File: config.mk
export PLATFORM = ihp-sg13g2
export DESIGN_NAME = lcd_bus_scheduler
export DESIGN_NICKNAME = d
export VERILOG_FILES = /design/src/rtl/lcd_pkg.sv /design/src/rtl/lcd_req_arbiter.sv /design/src/rtl/lcd_bus_scheduler.sv
export SDC_FILE = /design/constraint.sdc
export NUM_CORES = 1
export LEC_CHECK = 0
export ABC_AREA = 1
export ABC_CLOCK_PERIOD_IN_PS = 2300
export BUFFER_PORTS_ARGS = -buffer_cell sg13g2_buf_2
export CORE_AREA = 18 18 97 100
export DETAILED_ROUTE_END_ITERATION = 7
export DIE_AREA = 0 0 115 118
export PLACE_DENSITY_LB_ADDON = 0.12
export SYNTH_ARGS = -nofsm -noshare
export SYNTH_HDL_FRONTEND = slang
export SYNTH_SLANG_ARGS = --single-unit
File: constraint.sdc
create_clock -name Clock -period 2.3 [get_ports Clock]
set_clock_uncertainty 0.2 [all_clocks]
set_input_delay 0 -clock Clock [delete_from_list [all_inputs] [get_ports Clock]]
set_output_delay 0 -clock Clock [all_outputs]
set_load 0.005 [all_outputs]
File: src/rtl/lcd_pkg.sv
// Shared types and constants for the HD44780 bus scheduler.
package lcd_pkg;

  typedef enum logic [2:0] {IDLE, SETUP, EN_HIGH, HOLD, WAIT} lcd_state_e;

  localparam logic [7:0] LCD_CMD_CLEAR = 8'h01;
  localparam logic [7:0] LCD_CMD_HOME  = 8'h02;

  localparam int CNT_W = 20;

  localparam int DEF_T_SETUP_CYC = 3;
  localparam int DEF_T_EN_CYC    = 25;
  localparam int DEF_T_HOLD_CYC  = 2;
  localparam int DEF_T_CMD_CYC   = 2000;
  localparam int DEF_T_CLR_CYC   = 82000;

  // Clear and both home encodings (02/03) need the long execution wait.
  function automatic logic is_slow_cmd(input logic rs, input logic [7:0] data);
    return !rs && (data == LCD_CMD_CLEAR || data == LCD_CMD_HOME || data == 8'h03);
  endfunction

endpackage

File: src/rtl/lcd_req_arbiter.sv
// Two-way grant logic. LCD_PRIO_ROTATE_EN selects round-robin, else req0 > req1.
module lcd_req_arbiter
  import lcd_pkg::*;
(
`ifdef LCD_PRIO_ROTATE_EN
  input  logic       clk,
  input  logic       rst_n,
`endif
  input  logic       enable,
  input  logic [1:0] valid,
  output logic [1:0] ready
);

`ifdef LCD_PRIO_ROTATE_EN
  // prio1 set means req1 wins the next conflict
  logic prio1;

  always_ff @(posedge clk or negedge rst_n) begin
    if (!rst_n)      prio1 <= 1'b0;
    else if (|ready) prio1 <= ready[0];
  end

  always_comb begin
    ready = '0;
    if (enable) begin
      if (&valid) ready = prio1 ? 2'b10 : 2'b01;
      else        ready = valid;
    end
  end
`else
  always_comb begin
    ready = '0;
    if (enable) begin
      ready[0] = valid[0];
      ready[1] = valid[1] & ~valid[0];
    end
  end
`endif

endmodule

File: src/rtl/lcd_bus_scheduler.sv
// Shares one HD44780 8-bit write bus between two requesters with timed EN strobes.
// Optional macro LCD_PRIO_ROTATE_EN switches arbitration to round-robin.
module lcd_bus_scheduler
  import lcd_pkg::*;
#(
  parameter int T_SETUP_CYC = DEF_T_SETUP_CYC,
  parameter int T_EN_CYC    = DEF_T_EN_CYC,
  parameter int T_HOLD_CYC  = DEF_T_HOLD_CYC,
  parameter int T_CMD_CYC   = DEF_T_CMD_CYC,
  parameter int T_CLR_CYC   = DEF_T_CLR_CYC
) (
  input  logic       Clock,
  input  logic       Reset_n,
  input  logic       req0_valid,
  input  logic       req0_rs,
  input  logic [7:0] req0_data,
  output logic       req0_ready,
  input  logic       req1_valid,
  input  logic       req1_rs,
  input  logic [7:0] req1_data,
  output logic       req1_ready,
  output logic       LCD_RS,
  output logic       LCD_RW,
  output logic       LCD_EN,
  output logic [7:0] LCD_DATA,
  output logic       busy,
  output logic       grant_id
);

  lcd_state_e       state_q, state_d;
  logic [CNT_W-1:0] cnt_q, cnt_d;
  logic [1:0]       ready;
  logic             accept;

  lcd_req_arbiter u_arb (
`ifdef LCD_PRIO_ROTATE_EN
    .clk    (Clock),
    .rst_n  (Reset_n),
`endif
    .enable (state_q == IDLE),
    .valid  ({req1_valid, req0_valid}),
    .ready  (ready)
  );

  assign req0_ready = ready[0];
  assign req1_ready = ready[1];
  assign accept     = |ready;

  always_ff @(posedge Clock or negedge Reset_n) begin
    if (!Reset_n) begin
      state_q <= IDLE;
      cnt_q   <= '0;
    end else begin
      state_q <= state_d;
      cnt_q   <= cnt_d;
    end
  end

  // Counter is loaded with N-1 so each timed state lasts exactly N cycles.
  always_comb begin
    state_d = state_q;
    cnt_d   = cnt_q;
    case (state_q)
      IDLE: if (accept) begin
        state_d = SETUP;
        cnt_d   = CNT_W'(T_SETUP_CYC - 1);
      end
      SETUP: if (cnt_q == '0) begin
        state_d = EN_HIGH;
        cnt_d   = CNT_W'(T_EN_CYC - 1);
      end else cnt_d = cnt_q - 1'b1;
      EN_HIGH: if (cnt_q == '0) begin
        state_d = HOLD;
        cnt_d   = CNT_W'(T_HOLD_CYC - 1);
      end else cnt_d = cnt_q - 1'b1;
      HOLD: if (cnt_q == '0) begin
        state_d = WAIT;
        cnt_d   = is_slow_cmd(LCD_RS, LCD_DATA) ? CNT_W'(T_CLR_CYC - 1)
                                                : CNT_W'(T_CMD_CYC - 1);
      end else cnt_d = cnt_q - 1'b1;
      WAIT: if (cnt_q == '0) begin
        state_d = IDLE;
        cnt_d   = '0;
      end else cnt_d = cnt_q - 1'b1;
      default: begin
        state_d = IDLE;
        cnt_d   = '0;
      end
    endcase
  end

  always_comb begin
    LCD_EN = (state_q == EN_HIGH);
    busy   = (state_q != IDLE);
  end

  assign LCD_RW = 1'b0;

  // Bus byte and owner are captured only on the accept edge and held while idle.
  always_ff @(posedge Clock or negedge Reset_n) begin
    if (!Reset_n) begin
      LCD_RS   <= 1'b0;
      LCD_DATA <= '0;
      grant_id <= 1'b0;
    end else if (accept) begin
      LCD_RS   <= ready[1] ? req1_rs   : req0_rs;
      LCD_DATA <= ready[1] ? req1_data : req0_data;
      grant_id <= ready[1];
    end
  end

endmodule
File: ihp-sg13g2_excerpts/config.mk
# Excerpt of ihp-sg13g2/config.mk
# A value set with ?= is a default, which the design's own settings replace.
export DONT_USE_CELLS += \
sg13g2_lgcp_1 \
sg13g2_sighold \
sg13g2_slgcp_1 \
sg13g2_dfrbp_2
export IO_PLACER_V ?= Metal2
export IO_PLACER_H ?= Metal3
export MIN_ROUTING_LAYER    ?= Metal2
export MAX_ROUTING_LAYER    ?= Metal5
File: ihp-sg13g2_excerpts/tech.lef
# Excerpt of ihp-sg13g2/lef/sg13g2_tech.lef
LAYER Metal1
  TYPE ROUTING ;
  DIRECTION HORIZONTAL ;
  PITCH 0.42 ;
  WIDTH 0.16 ;
END Metal1
LAYER Metal2
  TYPE ROUTING ;
  DIRECTION VERTICAL ;
  PITCH 0.48 ;
  WIDTH 0.20 ;
END Metal2
LAYER Metal3
  TYPE ROUTING ;
  DIRECTION HORIZONTAL ;
  PITCH 0.42 ;
  WIDTH 0.20 ;
END Metal3
LAYER Metal4
  TYPE ROUTING ;
  DIRECTION VERTICAL ;
  PITCH 0.48 ;
  WIDTH 0.20 ;
END Metal4
LAYER Metal5
  TYPE ROUTING ;
  DIRECTION HORIZONTAL ;
  PITCH 0.42 ;
  WIDTH 0.20 ;
END Metal5
# Excerpt of ihp-sg13g2/lef/sg13g2_stdcell.lef
SITE CoreSite
  CLASS CORE ;
  SIZE 0.48 BY 3.78 ;
END CoreSite
File: ihp-sg13g2_excerpts/setRC.tcl
# Excerpt of ihp-sg13g2/setRC.tcl
# kohm/um and pF/um, for estimates until the routed wires are extracted.
set_layer_rc -layer Metal2 -resistance 2.53519E-03 -capacitance 1.69121E-04
set_layer_rc -layer Metal3 -resistance 1.54329E-03 -capacitance 1.82832E-04
set_layer_rc -layer Metal4 -resistance 6.31424E-04 -capacitance 1.66454E-04
set_layer_rc -layer Metal5 -resistance 6.84051E-04 -capacitance 8.57431E-05
set_wire_rc -signal -resistance 2.07259E-03 -capacitance 1.73072E-04
set_wire_rc -clock -resistance 2.48603E-03 -capacitance 1.44812E-04
File: ihp-sg13g2_excerpts/cells.lib
/* An excerpt, not the whole library; the values are those that the flow read. It holds, for a
   selection of cell families, the type with the most total area after synthesis of run 1. It also
   covers part of the worst setup path after synthesis of run 1. Some of that path's arcs have their
   delay table, in full. Where several tables fit an arc's edges, the slowest sets its delay; tables
   that set no delay on this path are left out. Further tables are examples, with their first few
   index points only. Other cells, attributes and tables are omitted. */
/* ihp-sg13g2/lib/sg13g2_stdcell_typ_1p20V_25C.lib */
library (sg13g2_stdcell_typ_1p20V_25C) {
  delay_model : table_lookup;
  capacitive_load_unit (1,pf);
  leakage_power_unit : "1pW";
  time_unit : "1ns";
  voltage_unit : "1V";
  nom_temperature : 25;
  nom_voltage : 1.2;
  operating_conditions (sg13g2_stdcell_typ_1p20V_25C) {
    process : 1;
    temperature : 25;
    voltage : 1.2;
  }
  lu_table_template (TIMING_DELAY_7x7ds1) {
    variable_1 : input_net_transition;
    variable_2 : total_output_net_capacitance;
  }
  power_lut_template (passive_POWER_7x1ds1) {
    variable_1 : input_transition_time;
  }
  cell (sg13g2_dfrbpq_1) {
    area : 48.9888;
    cell_leakage_power : 510.516;
    pin (Q) {
      direction : "output";
      function : "IQ";
      timing () {
        related_pin : "CLK";
        timing_sense : non_unate;
        timing_type : rising_edge;
        cell_fall (TIMING_DELAY_7x7ds1) {
          index_1 ("0.0186, 0.0966, 0.174, 0.3294, 0.6408, 1.263, 2.5074");
          index_2 ("0.001, 0.0234, 0.039, 0.0648, 0.108, 0.18, 0.3");
          values ( \
            "0.154285, 0.209118, 0.243731, 0.300859, 0.396453, 0.555453, 0.820278", \
            "0.191894, 0.246853, 0.281603, 0.338701, 0.434144, 0.593605, 0.857955", \
            "0.217177, 0.272107, 0.306819, 0.363899, 0.459339, 0.618299, 0.883161", \
            "0.253708, 0.308658, 0.343414, 0.400468, 0.495945, 0.654813, 0.919667", \
            "0.304544, 0.359502, 0.394272, 0.451322, 0.546755, 0.705678, 0.97054", \
            "0.373717, 0.428682, 0.463415, 0.520528, 0.615938, 0.774976, 1.03977", \
            "0.460282, 0.51517, 0.549932, 0.607023, 0.702482, 0.861511, 1.12629" \
          );
        }
      }
    }
    pin (CLK) {
      direction : "input";
      capacitance : 0.00276968;
      internal_power () {
        rise_power (passive_POWER_7x1ds1) {
          index_1 ("0.0186, 0.0966");
          values ( \
            "0.0110468, 0.0106605" \
          );
        }
      }
    }
    pin (D) {
      direction : "input";
      capacitance : 0.00141962;
    }
    pin (RESET_B) {
      direction : "input";
      capacitance : 0.00508666;
    }
    ff (IQ,IQN) {
      clear : "RESET_B'";
      clocked_on : "CLK";
      next_state : "D";
    }
  }
  cell (sg13g2_nand2_1) {
    area : 7.2576;
    cell_leakage_power : 81.2456;
    pin (Y) {
      direction : "output";
      function : "!(A*B)";
    }
    pin (A) {
      direction : "input";
      capacitance : 0.00288593;
    }
    pin (B) {
      direction : "input";
      capacitance : 0.00297812;
    }
  }
  cell (sg13g2_nand2_2) {
    area : 10.8864;
    pin (Y) {
      direction : "output";
      function : "!(A*B)";
      timing () {
        related_pin : "A";
        timing_sense : negative_unate;
        timing_type : combinational;
        cell_rise (TIMING_DELAY_7x7ds1) {
          index_1 ("0.0186, 0.0966, 0.174, 0.3294, 0.6408, 1.263, 2.5074");
          index_2 ("0.001, 0.0468, 0.078, 0.1296, 0.216, 0.36, 0.6");
          values ( \
            "0.0204448, 0.0866931, 0.130066, 0.201709, 0.321519, 0.521535, 0.854174", \
            "0.0389719, 0.129352, 0.17423, 0.246253, 0.366263, 0.566894, 0.898911", \
            "0.0479238, 0.162963, 0.213153, 0.287989, 0.408361, 0.608127, 0.94122", \
            "0.0586559, 0.215349, 0.278572, 0.365618, 0.493871, 0.696396, 1.0294", \
            "0.0700427, 0.290943, 0.376267, 0.490198, 0.644725, 0.866484, 1.20814", \
            "0.0791267, 0.387389, 0.510154, 0.665455, 0.870482, 1.14542, 1.53377", \
            "0.0791996, 0.503868, 0.678895, 0.90381, 1.19155, 1.56492, 2.05927" \
          );
        }
      }
    }
    pin (A) {
      direction : "input";
      capacitance : 0.00559162;
    }
    pin (B) {
      direction : "input";
      capacitance : 0.00571313;
    }
  }
  cell (sg13g2_o21ai_1) {
    area : 9.072;
    cell_leakage_power : 126.64;
    pin (Y) {
      direction : "output";
      function : "!((A1+A2)*B1)";
      timing () {
        related_pin : "B1";
        timing_sense : negative_unate;
        timing_type : combinational;
        when : "(!A1 * A2)";
        cell_rise (TIMING_DELAY_7x7ds1) {
          index_1 ("0.0186, 0.0966, 0.174, 0.3294, 0.6408, 1.263, 2.5074");
          index_2 ("0.001, 0.0234, 0.039, 0.0648, 0.108, 0.18, 0.3");
          values ( \
            "0.0262113, 0.103863, 0.156151, 0.242507, 0.386914, 0.627693, 1.0289", \
            "0.049992, 0.147256, 0.200681, 0.287231, 0.43188, 0.672791, 1.0747", \
            "0.0625123, 0.18345, 0.241251, 0.329751, 0.474512, 0.715363, 1.11694", \
            "0.0802571, 0.241576, 0.311932, 0.411152, 0.56194, 0.803997, 1.20556", \
            "0.103777, 0.328262, 0.421662, 0.547293, 0.722422, 0.979961, 1.38616", \
            "0.13537, 0.446501, 0.576663, 0.744918, 0.972709, 1.28196, 1.72688", \
            "0.176977, 0.604649, 0.788552, 1.02673, 1.33513, 1.7471, 2.29607" \
          );
        }
      }
    }
    pin (A1) {
      direction : "input";
      capacitance : 0.00337155;
    }
    pin (A2) {
      direction : "input";
      capacitance : 0.0033406;
    }
    pin (B1) {
      direction : "input";
      capacitance : 0.00320963;
    }
  }
}
Cells and area after synthesis of run 1, for the excerpt's cell types
cells by type
  cell type                      count  area of all instances (µm²)
  dfrbpq_1                       33     1616.6
  nand2_1                        56     406.4
  o21ai_1                        28     254.0
  nand2_2                        1      10.9
  types not in the excerpt (19)  120    1010.6
  total                          238    3298.6

Slew, load and delay along the worst setup path after synthesis of run 1
Ideal clock, no wire load.

launch
  path type = register to register
  clock arrival at the launching flip-flop = 0.0000 ns

arcs
  cell type  timing arc  transitions   slew at the input (ns)  load (pF)  arc delay (ns)
  dfrbpq_1   CLK -> Q    rise -> fall  0.0000                  0.0173     0.1852
  nor2_2     A -> Y      fall -> rise  0.0613                  0.0110     0.0836
  nand3_1    A -> Y      rise -> fall  0.0688                  0.0114     0.1268
  nor2_2     B -> Y      fall -> rise  0.1216                  0.0266     0.1522
  nand3_1    A -> Y      rise -> fall  0.1373                  0.0085     0.1310
  nand2_2    A -> Y      fall -> rise  0.1107                  0.0178     0.0754
  inv_4      A -> Y      rise -> fall  0.0618                  0.0288     0.0467
  nor2_2     B -> Y      fall -> rise  0.0350                  0.0314     0.1299
  nand2_1    A -> Y      rise -> fall  0.1464                  0.0031     0.0732
  o21ai_1    B1 -> Y     fall -> rise  0.0532                  0.0014     0.0383

at the end point
  arrival = 1.0425 ns
  data required time = 1.9719 ns
  setup slack = 0.9294 ns

==> results of run 1 <==
[synthesized netlist by cell type (2+ instances only)]
master	number	area share, %
xnor2_1	7	3.1
nand4_1	4	1.3
a21oi_1	14	3.9
buf_1	3	0.66
nor2_1	28	6.2
nand2_1	56	12
inv_2	2	0.44
nand2b_1	2	0.55
nor4_1	2	0.66
nand3b_1	2	0.77
dfrbpq_1	33	49
nand3_1	10	2.8
nor2_2	4	1.3
nor3_1	8	2.2
o21ai_1	28	7.7
inv_1	26	4.3
nor2b_1	3	0.83
[critical path: cells and delay by family, from the launching register on]
kind	cells	cell delay, ps
compound gates	1	70
buf+inv	2	800
flops	1	200
simple gates	3	560
[cells in the final DEF, fill, tap and decap left out, drive strengths merged]
master,netlist,routed
nor2,32,32
and3,1,1
nor2b,3,3
a21o,1,1
inv,29,36
o21ai,28,28
nand3,10,10
a21oi,15,15
nor4,2,2
dlygate4sd3,0,23
nor3,8,8
nand4,4,4
nand2,57,57
nand3b,2,2
xnor2,7,7
buf,3,58
tielo,1,1
dfrbpq,33,33
nand2b,2,2
[flip-flops by register name, indices dropped and copies added, names as in the netlist]
signal and count:
cnt_q 20, LCD_DATA 8, state_q 3, LCD_RS 1, grant_id 1
[path summary, 6_finish.rpt]
check	from	slack [ps]	cells past startpoint	end
max	state_q[0]	350	6	grant_id
min	cnt_q[11]	110	2	cnt_q[11]
max reg2reg	state_q[0]	350	6	grant_id
min reg2reg	cnt_q[11]	110	2	cnt_q[11]
max in group asynchronous	Reset_n	1240	4	cnt_q[14]
min in group asynchronous	Reset_n	150	2	cnt_q[0]
[layout make-up]
cell class	count	share of cell area [%]
clock inverters	7	0.899
inverters	29	3.94
flip-flops and latches	33	38.1
multi-input cells	172	35.0
tie cells	1	0.171
clock buffers	9	3.08
repair buffers	72	18.7
[through the flow]
stage	total power, mW	cells	hold WS [ps]	instance area (µm²)	worst slack, ps
floorplan	0.775	238	-160	3300	929
global placement	0.810	284	4.34	3700	690
detailed placement	0.811	284	9.17	3700	682
CTS	1.13	323	110	4240	405
global route	1.16	323	120	4240	236
finish	1.13	323	110	4240	352
[power groups by stage]
| stage | Combinational [mW] | Sequential, mW | Clock, mW |
|---|---|---|---|
| 2_1_floorplan | 0.0102 | 0.765 | 0 |
| 3_5_place_dp | 0.0451 | 0.765 | 0 |
| 5_1_grt | 0.0772 | 0.759 | 0.325 |
| 3_3_place_gp | 0.0448 | 0.765 | 0 |
| 6_report | 0.0714 | 0.758 | 0.301 |
| 4_1_cts | 0.0704 | 0.758 | 0.303 |
[layer usage]
| metal | part of all wire (%) | global-route usage [%] | vias to the layer above |
|---|---|---|---|
| Metal1 | - | - | 962 |
| Metal2 | 55 | 18.9 | 795 |
| Metal3 | 42 | 11.4 | 53 |
| Metal4 | 3.6 | 0 | 3 |
| Metal5 | 0.074 | 0 | - |
[cells by family after synthesis]
kind of cell	after synthesis	share of synthesized area, %
AOI/OAI and AO/OA	44	12.4
buffers and inverters	32	5.72
and+or+nand+nor	121	29.6
DFF	33	49.0
xor gates and xnor gates	7	3.08
other	1	0.220
==> results.json, run 1 <==
{
  "worst_pin_slew_ps": 291,
  "yosysWarnings": 1,
  "cts_tree": "built",
  "ctsResizeCount": 0,
  "worst_setup_path_start_kind": "register",
  "cts.clk_slew.worst_paths_ps": 40,
  "io_pins": 37,
  "timing.final.crit_share_pct": 84.7,
  "worstSetupEndpointType": "register",
  "final.fill_count": 337,
  "ir_drop_mv": 1.78,
  "antenna_found_initial": 0,
  "synth-main-ff-cell": "dfrbpq_1",
  "finalSetupTns_ps": 0,
  "clkPwrFrac_pct": 26.6,
  "cp_data_required_time_ps": 2210,
  "overflow": 0,
  "cts-root-buf": "buf_4",
  "detailroute.wirelength.metal4_um": 239,
  "postCtsSetupRepairBufs": 0,
  "grt_pass1_wl_mm": 11.0,
  "max_freq_mhz": 513,
  "ys_ff_latch": 33,
  "drc": 0,
  "dpl.hpwl_mm": 4.78,
  "num_antenna_cells": 0,
  "gp_congestion": 0.498,
  "p_leak_nw": 146,
  "power_frac_seq_pct": 67.1,
  "multi_input_area_um2": 1490,
  "drive_above_1_share_pct": 16.4,
  "firstDrtPassIters": 4,
  "vias": 1813,
  "switching_share_pct": 16.0,
  "clkSinkCount": 33,
  "synthToLayoutAreaGrowth_pct": 28.5,
  "crit_fanout": 5,
  "wl_mm": 6.71,
  "p_int_uw": 948,
  "crit_slowest_cell": "dlygate4sd3_1",
  "grt.total_usage_pct": 7.39,
  "slowest_delay_ps": 440,
  "rsz0062_at_grt": "false",
  "syn_avg_cell_area_um2": 13.9,
  "period_needed_ps": 1950,
  "nNetsFinal": 340,
  "drv_fanout": 0,
  "grt_max_degree": 9,
  "seq_area_um2": 1620,
  "crit_type": "register to register",
  "dieWidth_um": 115,
  "path_cells": "nor2_1, nand2_1, nor3_1, dlygate4sd3_1, a21o_1, dlygate4sd3_1",
  "taps": 0,
  "clk_latency_ps": 230,
  "combPwrFrac_pct": 6.3,
  "htreeDepth": 3,
  "fp.coreArea_um2": 6250,
  "slew_viol_final": 0,
  "worstPathArrival_ps": 1860,
  "metal3_length_mm": 2.80,
  "io_buffers": 35,
  "status": "complete, no violations",
  "critPathMostFrequentCell": "dlygate4sd3_1",
  "syn_nets": 260,
  "wirelength_metal2_mm": 3.67,
  "postLayoutCoreUtil_pct": 67.9,
  "hold_viol_final": 0,
  "netlist_instances": 238,
  "die_h_um": 118,
  "p_per_area_nw_per_um2": 266,
  "maxSlewHeadroom_pct": 88.4,
  "die_area_um2": 13600,
  "clock_path_buffers": 2,
  "cts_hold_buf": 23,
  "grt_pass1_vias": 1881,
  "antenna_left": 0,
  "maxCapViolations": 0,
  "synthDistinctLibCells": 23,
  "hp-class": "register to register",
  "cts_made_buffers": 9,
  "p_sw_uw": 181,
  "setup_viol": 0,
  "syn_area_um2": 3300,
  "ys_seq_area_share_pct": 49.0,
  "num_rows": 21,
  "viasPerCell": 5.61,
  "start_util_pct": 52.8,
  "drt_iter0_drc": 59,
  "wl_per_cell_um": 20.8
}
Power figures use the tool's default switching activity.
==> inputs of run 2 (changes only) <==
--- a/config.mk
+++ b/config.mk
@@ -5,12 +5,12 @@
 export SDC_FILE = /design/constraint.sdc
 export NUM_CORES = 1
 export LEC_CHECK = 0
-export ABC_AREA = 1
-export ABC_CLOCK_PERIOD_IN_PS = 2300
+export ABC_AREA = 0
+export ABC_CLOCK_PERIOD_IN_PS = 1900
 export BUFFER_PORTS_ARGS = -buffer_cell sg13g2_buf_2
-export CORE_AREA = 18 18 97 100
+export CORE_AREA = 18 18 99 102
 export DETAILED_ROUTE_END_ITERATION = 7
-export DIE_AREA = 0 0 115 118
+export DIE_AREA = 0 0 117 120
 export PLACE_DENSITY_LB_ADDON = 0.12
 export SYNTH_ARGS = -nofsm -noshare
 export SYNTH_HDL_FRONTEND = slang
==> constraint.sdc (replaced) <==
create_clock -name Clock -period 1.9 [get_ports Clock]
set_clock_uncertainty 0.2 [all_clocks]
set_input_delay 0 -clock Clock [delete_from_list [all_inputs] [get_ports Clock]]
set_output_delay 0 -clock Clock [all_outputs]
set_load 0.005 [all_outputs]
==> run 2 against run 1 <==
Effect of this change:
- non-clock buffer count grew 13
- power grew 91%
- clock power grew 18%
==> results.json, run 2 <==
{
  "status": "complete, no violations",
  "viasPerCell": 6.44,
  "fp.coreArea_um2": 6400,
  "p_leak_nw": 150,
  "antenna_found_initial": 0,
  "hp-class": "register to register",
  "clkPwrFrac_pct": 16.4,
  "r2r-start": "state_q[0]",
  "num_rows": 21,
  "crit_type": "register to register",
  "clock_path_buffers": 2,
  "io_pins": 37,
  "cts_made_buffers": 9,
  "grt_pass1_wl_mm": 12.2,
  "synth_top_area_share_pct": 46.6,
  "timing.final.crit_share_pct": 95.0,
  "use_metal4_pct": 0,
  "slew_viol_final": 0,
  "wl_mm": 7.57,
  "syn_avg_cell_area_um2": 15.4,
  "max_freq_mhz": 554,
  "synth_top_area_cell": "dfrbpq_1",
  "drc": 0,
  "period_needed_ps": 1810,
  "num_antenna_cells": 0,
  "hold_viol_final": 0,
  "slowest_delay_ps": 390,
  "hold_start": "cnt_q[19]",
  "antenna_left": 0,
  "drv_fanout": 0,
  "rsz0062_at_grt": "false",
  "cts-root-buf": "buf_4",
  "clk_latency_ps": 220,
  "synthDistinctLibCells": 27,
  "io_buffers": 35,
  "maxSlewHeadroom_pct": 89.7,
  "cts.clk_slew.worst_paths_ps": 40,
  "worstSetupEndpointType": "register",
  "die_h_um": 120,
  "synth_common_cells": "33 x dfrbpq_1, 32 x o21ai_1, 21 x a22oi_1",
  "cp_data_required_time_ps": 1800,
  "grt_max_degree": 9,
  "power_frac_seq_pct": 61.9,
  "worst_pin_slew_ps": 258,
  "ir_drop_mv": 7.80,
  "use_metal3_pct": 11.5,
  "most-common-layout-cells": "35 x buf_2, 33 x dfrbpq_1, 32 x o21ai_1",
  "ys_ff_latch": 33,
  "p_int_mw": 1.61,
  "critPathMostFrequentCell": "buf_1",
  "drt_iter0_drc": 125,
  "cts_tree": "built",
  "ys_seq_area_share_pct": 46.6,
  "yosysMostFrequentCell": "dfrbpq_1",
  "taps": 0,
  "regMostFlops": "cnt_q",
  "power_mw": 2.16,
  "syn_nets": 248,
  "path_cells": "nor3_1, buf_1, inv_1, buf_1, a22oi_1, o21ai_1, dlygate4sd3_1",
  "wl_per_cell_um": 24.0,
  "p_per_area_nw_per_um2": 485,
  "htreeDepth": 3,
  "die_area_um2": 14000,
  "crit_start": "state_q[0]",
  "maxCapViolations": 0,
  "nNetsFinal": 332,
  "grt_pass1_vias": 1973,
  "grt.total_usage_pct": 7.95,
  "p_sw_uw": 547,
  "combPwrFrac_pct": 21.6,
  "use_metal2_pct": 21.9,
  "crit_fanout": 8,
  "clkSinkCount": 33,
  "largest_reg_flops": 20,
  "synth-main-ff-cell": "dfrbpq_1",
  "netlist_instances": 226,
  "dieWidth_um": 117,
  "yosysWarnings": 1,
  "netlist_top_cells_area": "dfrbpq_1 47%, o21ai_1 8.4%, a22oi_1 6.6%",
  "overflow": 0,
  "start_util_pct": 54.3,
  "setup_viol": 0,
  "finalSetupTns_ps": 0,
  "gp_congestion": 0.534,
  "firstDrtPassIters": 4,
  "vias": 2028,
  "layout_commonest_cell": "buf_2",
  "dpl.hpwl_mm": 5.36,
  "syn_area_um2": 3470,
  "reg_top3": "cnt_q: 20 flops, LCD_DATA: 8 flops, state_q: 3 flops",
  "synthToLayoutAreaGrowth_pct": 28.2,
  "switching_share_pct": 25.4,
  "crit_slowest_cell": "dlygate4sd3_1",
  "drive_above_1_share_pct": 14.9,
  "worst_setup_path_start_kind": "register",
  "worstPathArrival_ps": 1710,
  "busiest_layer": "Metal2"
}
[run 2: kinds of logic (layout without fill, tap and decap cells)]
group                  count (synthesis)  after routing  share of synthesized area [%]
buffers and inverters                 20            109                           3.81
AO/OA/AOI/OAI                         71             71                           20.5
AND/OR/NAND/NOR                       94             94                           25.7
multiplexers                           3              3                           1.57
other                                  1              1                          0.209
XOR/XNOR                               4              4                           1.67
flip-flops                            33             33                           46.6
[run 2: worst paths after layout]
check | to | slack, ps | cells after the start
worst max-delay path | LCD_DATA[7] | 90 | 7
worst min-delay path | cnt_q[19] | 80 | 1
worst max register to register | LCD_DATA[7] | 90 | 7
worst min register to register | cnt_q[19] | 80 | 1
max in group asynchronous | cnt_q[18] | 830 | 4
min in group asynchronous | grant_id | 150 | 2
[run 2: what timing repair did]
item,in CTS,in global routing
setup buffers,0,0
endpoints found under the hold margin,15,0
hold buffers,24,0
resized for setup,0,0
[run 2: per-stage QoR]
stage               worst slack, ps  utilization [%]  area [µm²]  std cells  hold slack, ps
CTS                             116             69.5        4450        315            85.5
global placement                283             60.8        3890        275           -10.7
finish                         94.4             69.5        4450        315            78.2
floorplan                       356                -        3470        226            -103
global route                   1.04             69.5        4450        315            99.9
detailed placement              243             60.8        3890        275           -4.31
[run 2: power by group through the flow]
| stage | Combinational (mW) | Sequential [mW] | Clock (mW) |
|---|---|---|---|
| final | 0.467 | 1.34 | 0.355 |
| after global routing | 0.519 | 1.35 | 0.398 |
| after CTS | 0.461 | 1.33 | 0.365 |
| after detailed placement | 0.430 | 1.34 | 0 |
| after global placement | 0.429 | 1.34 | 0 |
| after floorplan | 0.313 | 1.30 | 0 |
[run 2: worst max-delay path: cells and delay by family (launching register included)]
kind                   cells  cell delay [ps]
buffers and inverters      4              840
AO/OA/AOI/OAI              2              180
AND/OR/NAND/NOR            1              200
flip-flops                 1              250
[run 2: layout make-up]
| cell class | instances | area, µm² |
|---|---|---|
| flip-flops and latches | 33 | 1620 |
| fillers | 309 | 1950 |
| multi-input cells | 172 | 1720 |
| tie cells | 1 | 7.26 |
| inverters | 8 | 43.5 |
| repair buffers | 85 | 898 |
| clock buffers | 9 | 131 |
| clock inverters | 7 | 38.1 |
[run 2: layer usage]
metal   routed length, µm  up-vias  part of all wire [%]
Metal5                 17        -                  0.22
Metal4                329        2                   4.3
Metal3               3280       65                    43
Metal2               3940      934                    52
Metal1                  -     1027                     -
==> inputs of run 3 (changes only) <==
--- a/config.mk
+++ b/config.mk
@@ -7,11 +7,12 @@
 export LEC_CHECK = 0
 export ABC_AREA = 0
 export ABC_CLOCK_PERIOD_IN_PS = 1900
-export BUFFER_PORTS_ARGS = -buffer_cell sg13g2_buf_2
-export CORE_AREA = 18 18 99 102
+export CORE_AREA = 18 18 107 110
 export DETAILED_ROUTE_END_ITERATION = 7
-export DIE_AREA = 0 0 117 120
+export DIE_AREA = 0 0 125 128
+export DONT_BUFFER_PORTS = 1
 export PLACE_DENSITY_LB_ADDON = 0.12
+export SETUP_SLACK_MARGIN = 0.3
 export SYNTH_ARGS = -nofsm -noshare
 export SYNTH_HDL_FRONTEND = slang
 export SYNTH_SLANG_ARGS = --single-unit
==> run 3 against run 2 <==
Effect of this change:
- wire length grew 2.7%
- final cell count is 7.9% lower
- sequential power about the same
- maximum frequency rose by 15%
- power hardly changed
- setup slack better by 240 ps
- non-clock buffer count down 25
- flip-flop and latch count is the same
- sequential share of layout area increased by 1.9 points
==> results.json, run 3 (same netlist as run 2, synthesis figures left out) <==
{
  "fin_area_um2": 4230,
  "nNetsFinal": 307,
  "crit_type": "register to register",
  "timing.final.crit_share_pct": 82.3,
  "fp.coreArea_um2": 8010,
  "die_area_um2": 16000,
  "htreeDepth": 3,
  "hold_viol_final": 0,
  "p_leak_nw": 259,
  "drt_iter0_drc": 103,
  "wl_mm": 7.78,
  "cp_data_required_time_ps": 1800,
  "slew_viol_final": 0,
  "worst_pin_slew_ps": 277,
  "hp-class": "register to register",
  "largest_reg_flops": 20,
  "io_pins": 37,
  "io_buffers": 0,
  "maxSlewHeadroom_pct": 88.9,
  "dpl.hpwl_mm": 5.31,
  "viasPerCell": 6.71,
  "crit_fanout": 7,
  "maxCapViolations": 0,
  "rr_worst_depth": 7,
  "regMostFlops": "cnt_q",
  "drv_fanout": 0,
  "die_h_um": 128,
  "status": "complete, no violations",
  "cts-root-buf": "buf_4",
  "setup_viol": 0,
  "wl_per_cell_um": 26.8,
  "drc": 0,
  "dpl_cell_area_um2": 3520,
  "synthToLayoutAreaGrowth_pct": 21.9,
  "p_per_area_nw_per_um2": 510,
  "rsz0062_at_grt": "true",
  "clkSinkCount": 33,
  "gp_congestion": 0.539,
  "num_rows": 24,
  "metal3_length_mm": 3.32,
  "dieWidth_um": 125,
  "detailroute.wirelength.metal4_um": 407,
  "grt.total_usage_pct": 6.79,
  "antenna_left": 0,
  "num_antenna_cells": 0,
  "max_freq_mhz": 640,
  "taps": 0,
  "ir_drop_mv": 4.25,
  "finalSetupTns_ps": 0,
  "worstPathArrival_ps": 1470,
  "clock_path_buffers": 2,
  "worstHoldPathCells": 1,
  "cts.clk_slew.worst_paths_ps": 40,
  "start_util_pct": 43.3,
  "grt_pass1_wl_mm": 11.9,
  "grt_max_degree": 34,
  "vias": 1947,
  "worstSetupEndpointType": "register",
  "drive_above_1_share_pct": 7.93,
  "worst_setup_path_start_kind": "register",
  "wirelength_metal2_mm": 4.05,
  "firstDrtPassIters": 4,
  "overflow": 0,
  "period_needed_ps": 1560,
  "grt_pass1_vias": 1843,
  "cts_tree": "built",
  "antenna_found_initial": 0,
  "cts_made_buffers": 9,
  "reg_top3": "cnt_q: 20 flops, LCD_DATA: 8 flops, state_q: 3 flops",
  "clk_latency_ps": 220,
  "most-common-layout-cells": "32 x dfrbpq_1, 32 x o21ai_1, 32 x buf_1"
}
-- run 3: changes by cell type in the layout (fill, tap and decap cells not counted), moves of 3 or more --
cell           delta
buf_1             +6
buf_4             +3
buf_2            -31
dlygate4sd3_1     -3
-- run 3: worst max-delay path, stage by stage, from the launching register on --
cell,delay [ps]
dfrbpq_1,230
or4_1,260
or4_1,220
buf_4,100
nor2_1,150
nand3_1,140
buf_4,120
nand3_1,40
-- run 3: area by class of cell --
type	count	area (µm²)
Fill cell	461	3780
Multi-Input combinational cell	172	1740
Sequential cell	33	1620
Timing Repair Buffer	60	655
Clock buffer	9	131
Inverter	8	43.5
Clock inverter	7	38.1
Tie cell	1	7.26
-- run 3: final timing paths --
| path | end | start | slack, ps |
|---|---|---|---|
| setup / recovery | cnt_q[9] | cnt_q[4] | 340 |
| max in group asynchronous | cnt_q[0] | Reset_n | 690 |
| hold / removal | cnt_q[19] | cnt_q[19] | 70 |
| setup reg to reg | cnt_q[9] | cnt_q[4] | 340 |
| min in group asynchronous | cnt_q[16] | Reset_n | 240 |
| hold reg to reg | cnt_q[19] | cnt_q[19] | 70 |
-- run 3: stage by stage --
stage	power, mW	hold WS (ps)	util [%]	worst slack, ps	std cells
global placement	1.71	-151	44.0	237	233
finish	2.16	72.9	52.8	336	290
global route	2.27	56.4	52.8	258	290
floorplan	1.61	-103	-	356	226
CTS	2.14	54.2	51.0	291	274
detailed placement	1.73	-150	44.0	198	233
-- run 3: power by group --
group	total, mW	switching, mW	internal, mW
combinational	0.459	0.235	0.224
sequential	1.34	0.144	1.20
clock	0.360	0.175	0.184
-- run 3: what timing repair did --
item / in CTS / in global routing
setup buffers: 4 / 8
endpoints found under the hold margin: 55 / 0
setup endpoints to repair: 13 / 26
hold buffers: 21 / 0
gates resized for setup: 2 / 5
pin swaps: 3 / 6
-- run 3: metal layers --
metal	vias up	track usage, %	share of wire [%]
Metal1	974	-	-
Metal2	885	19.0	52
Metal3	88	9.51	43
Metal4	0	0.0913	5.2
Metal5	-	0	0
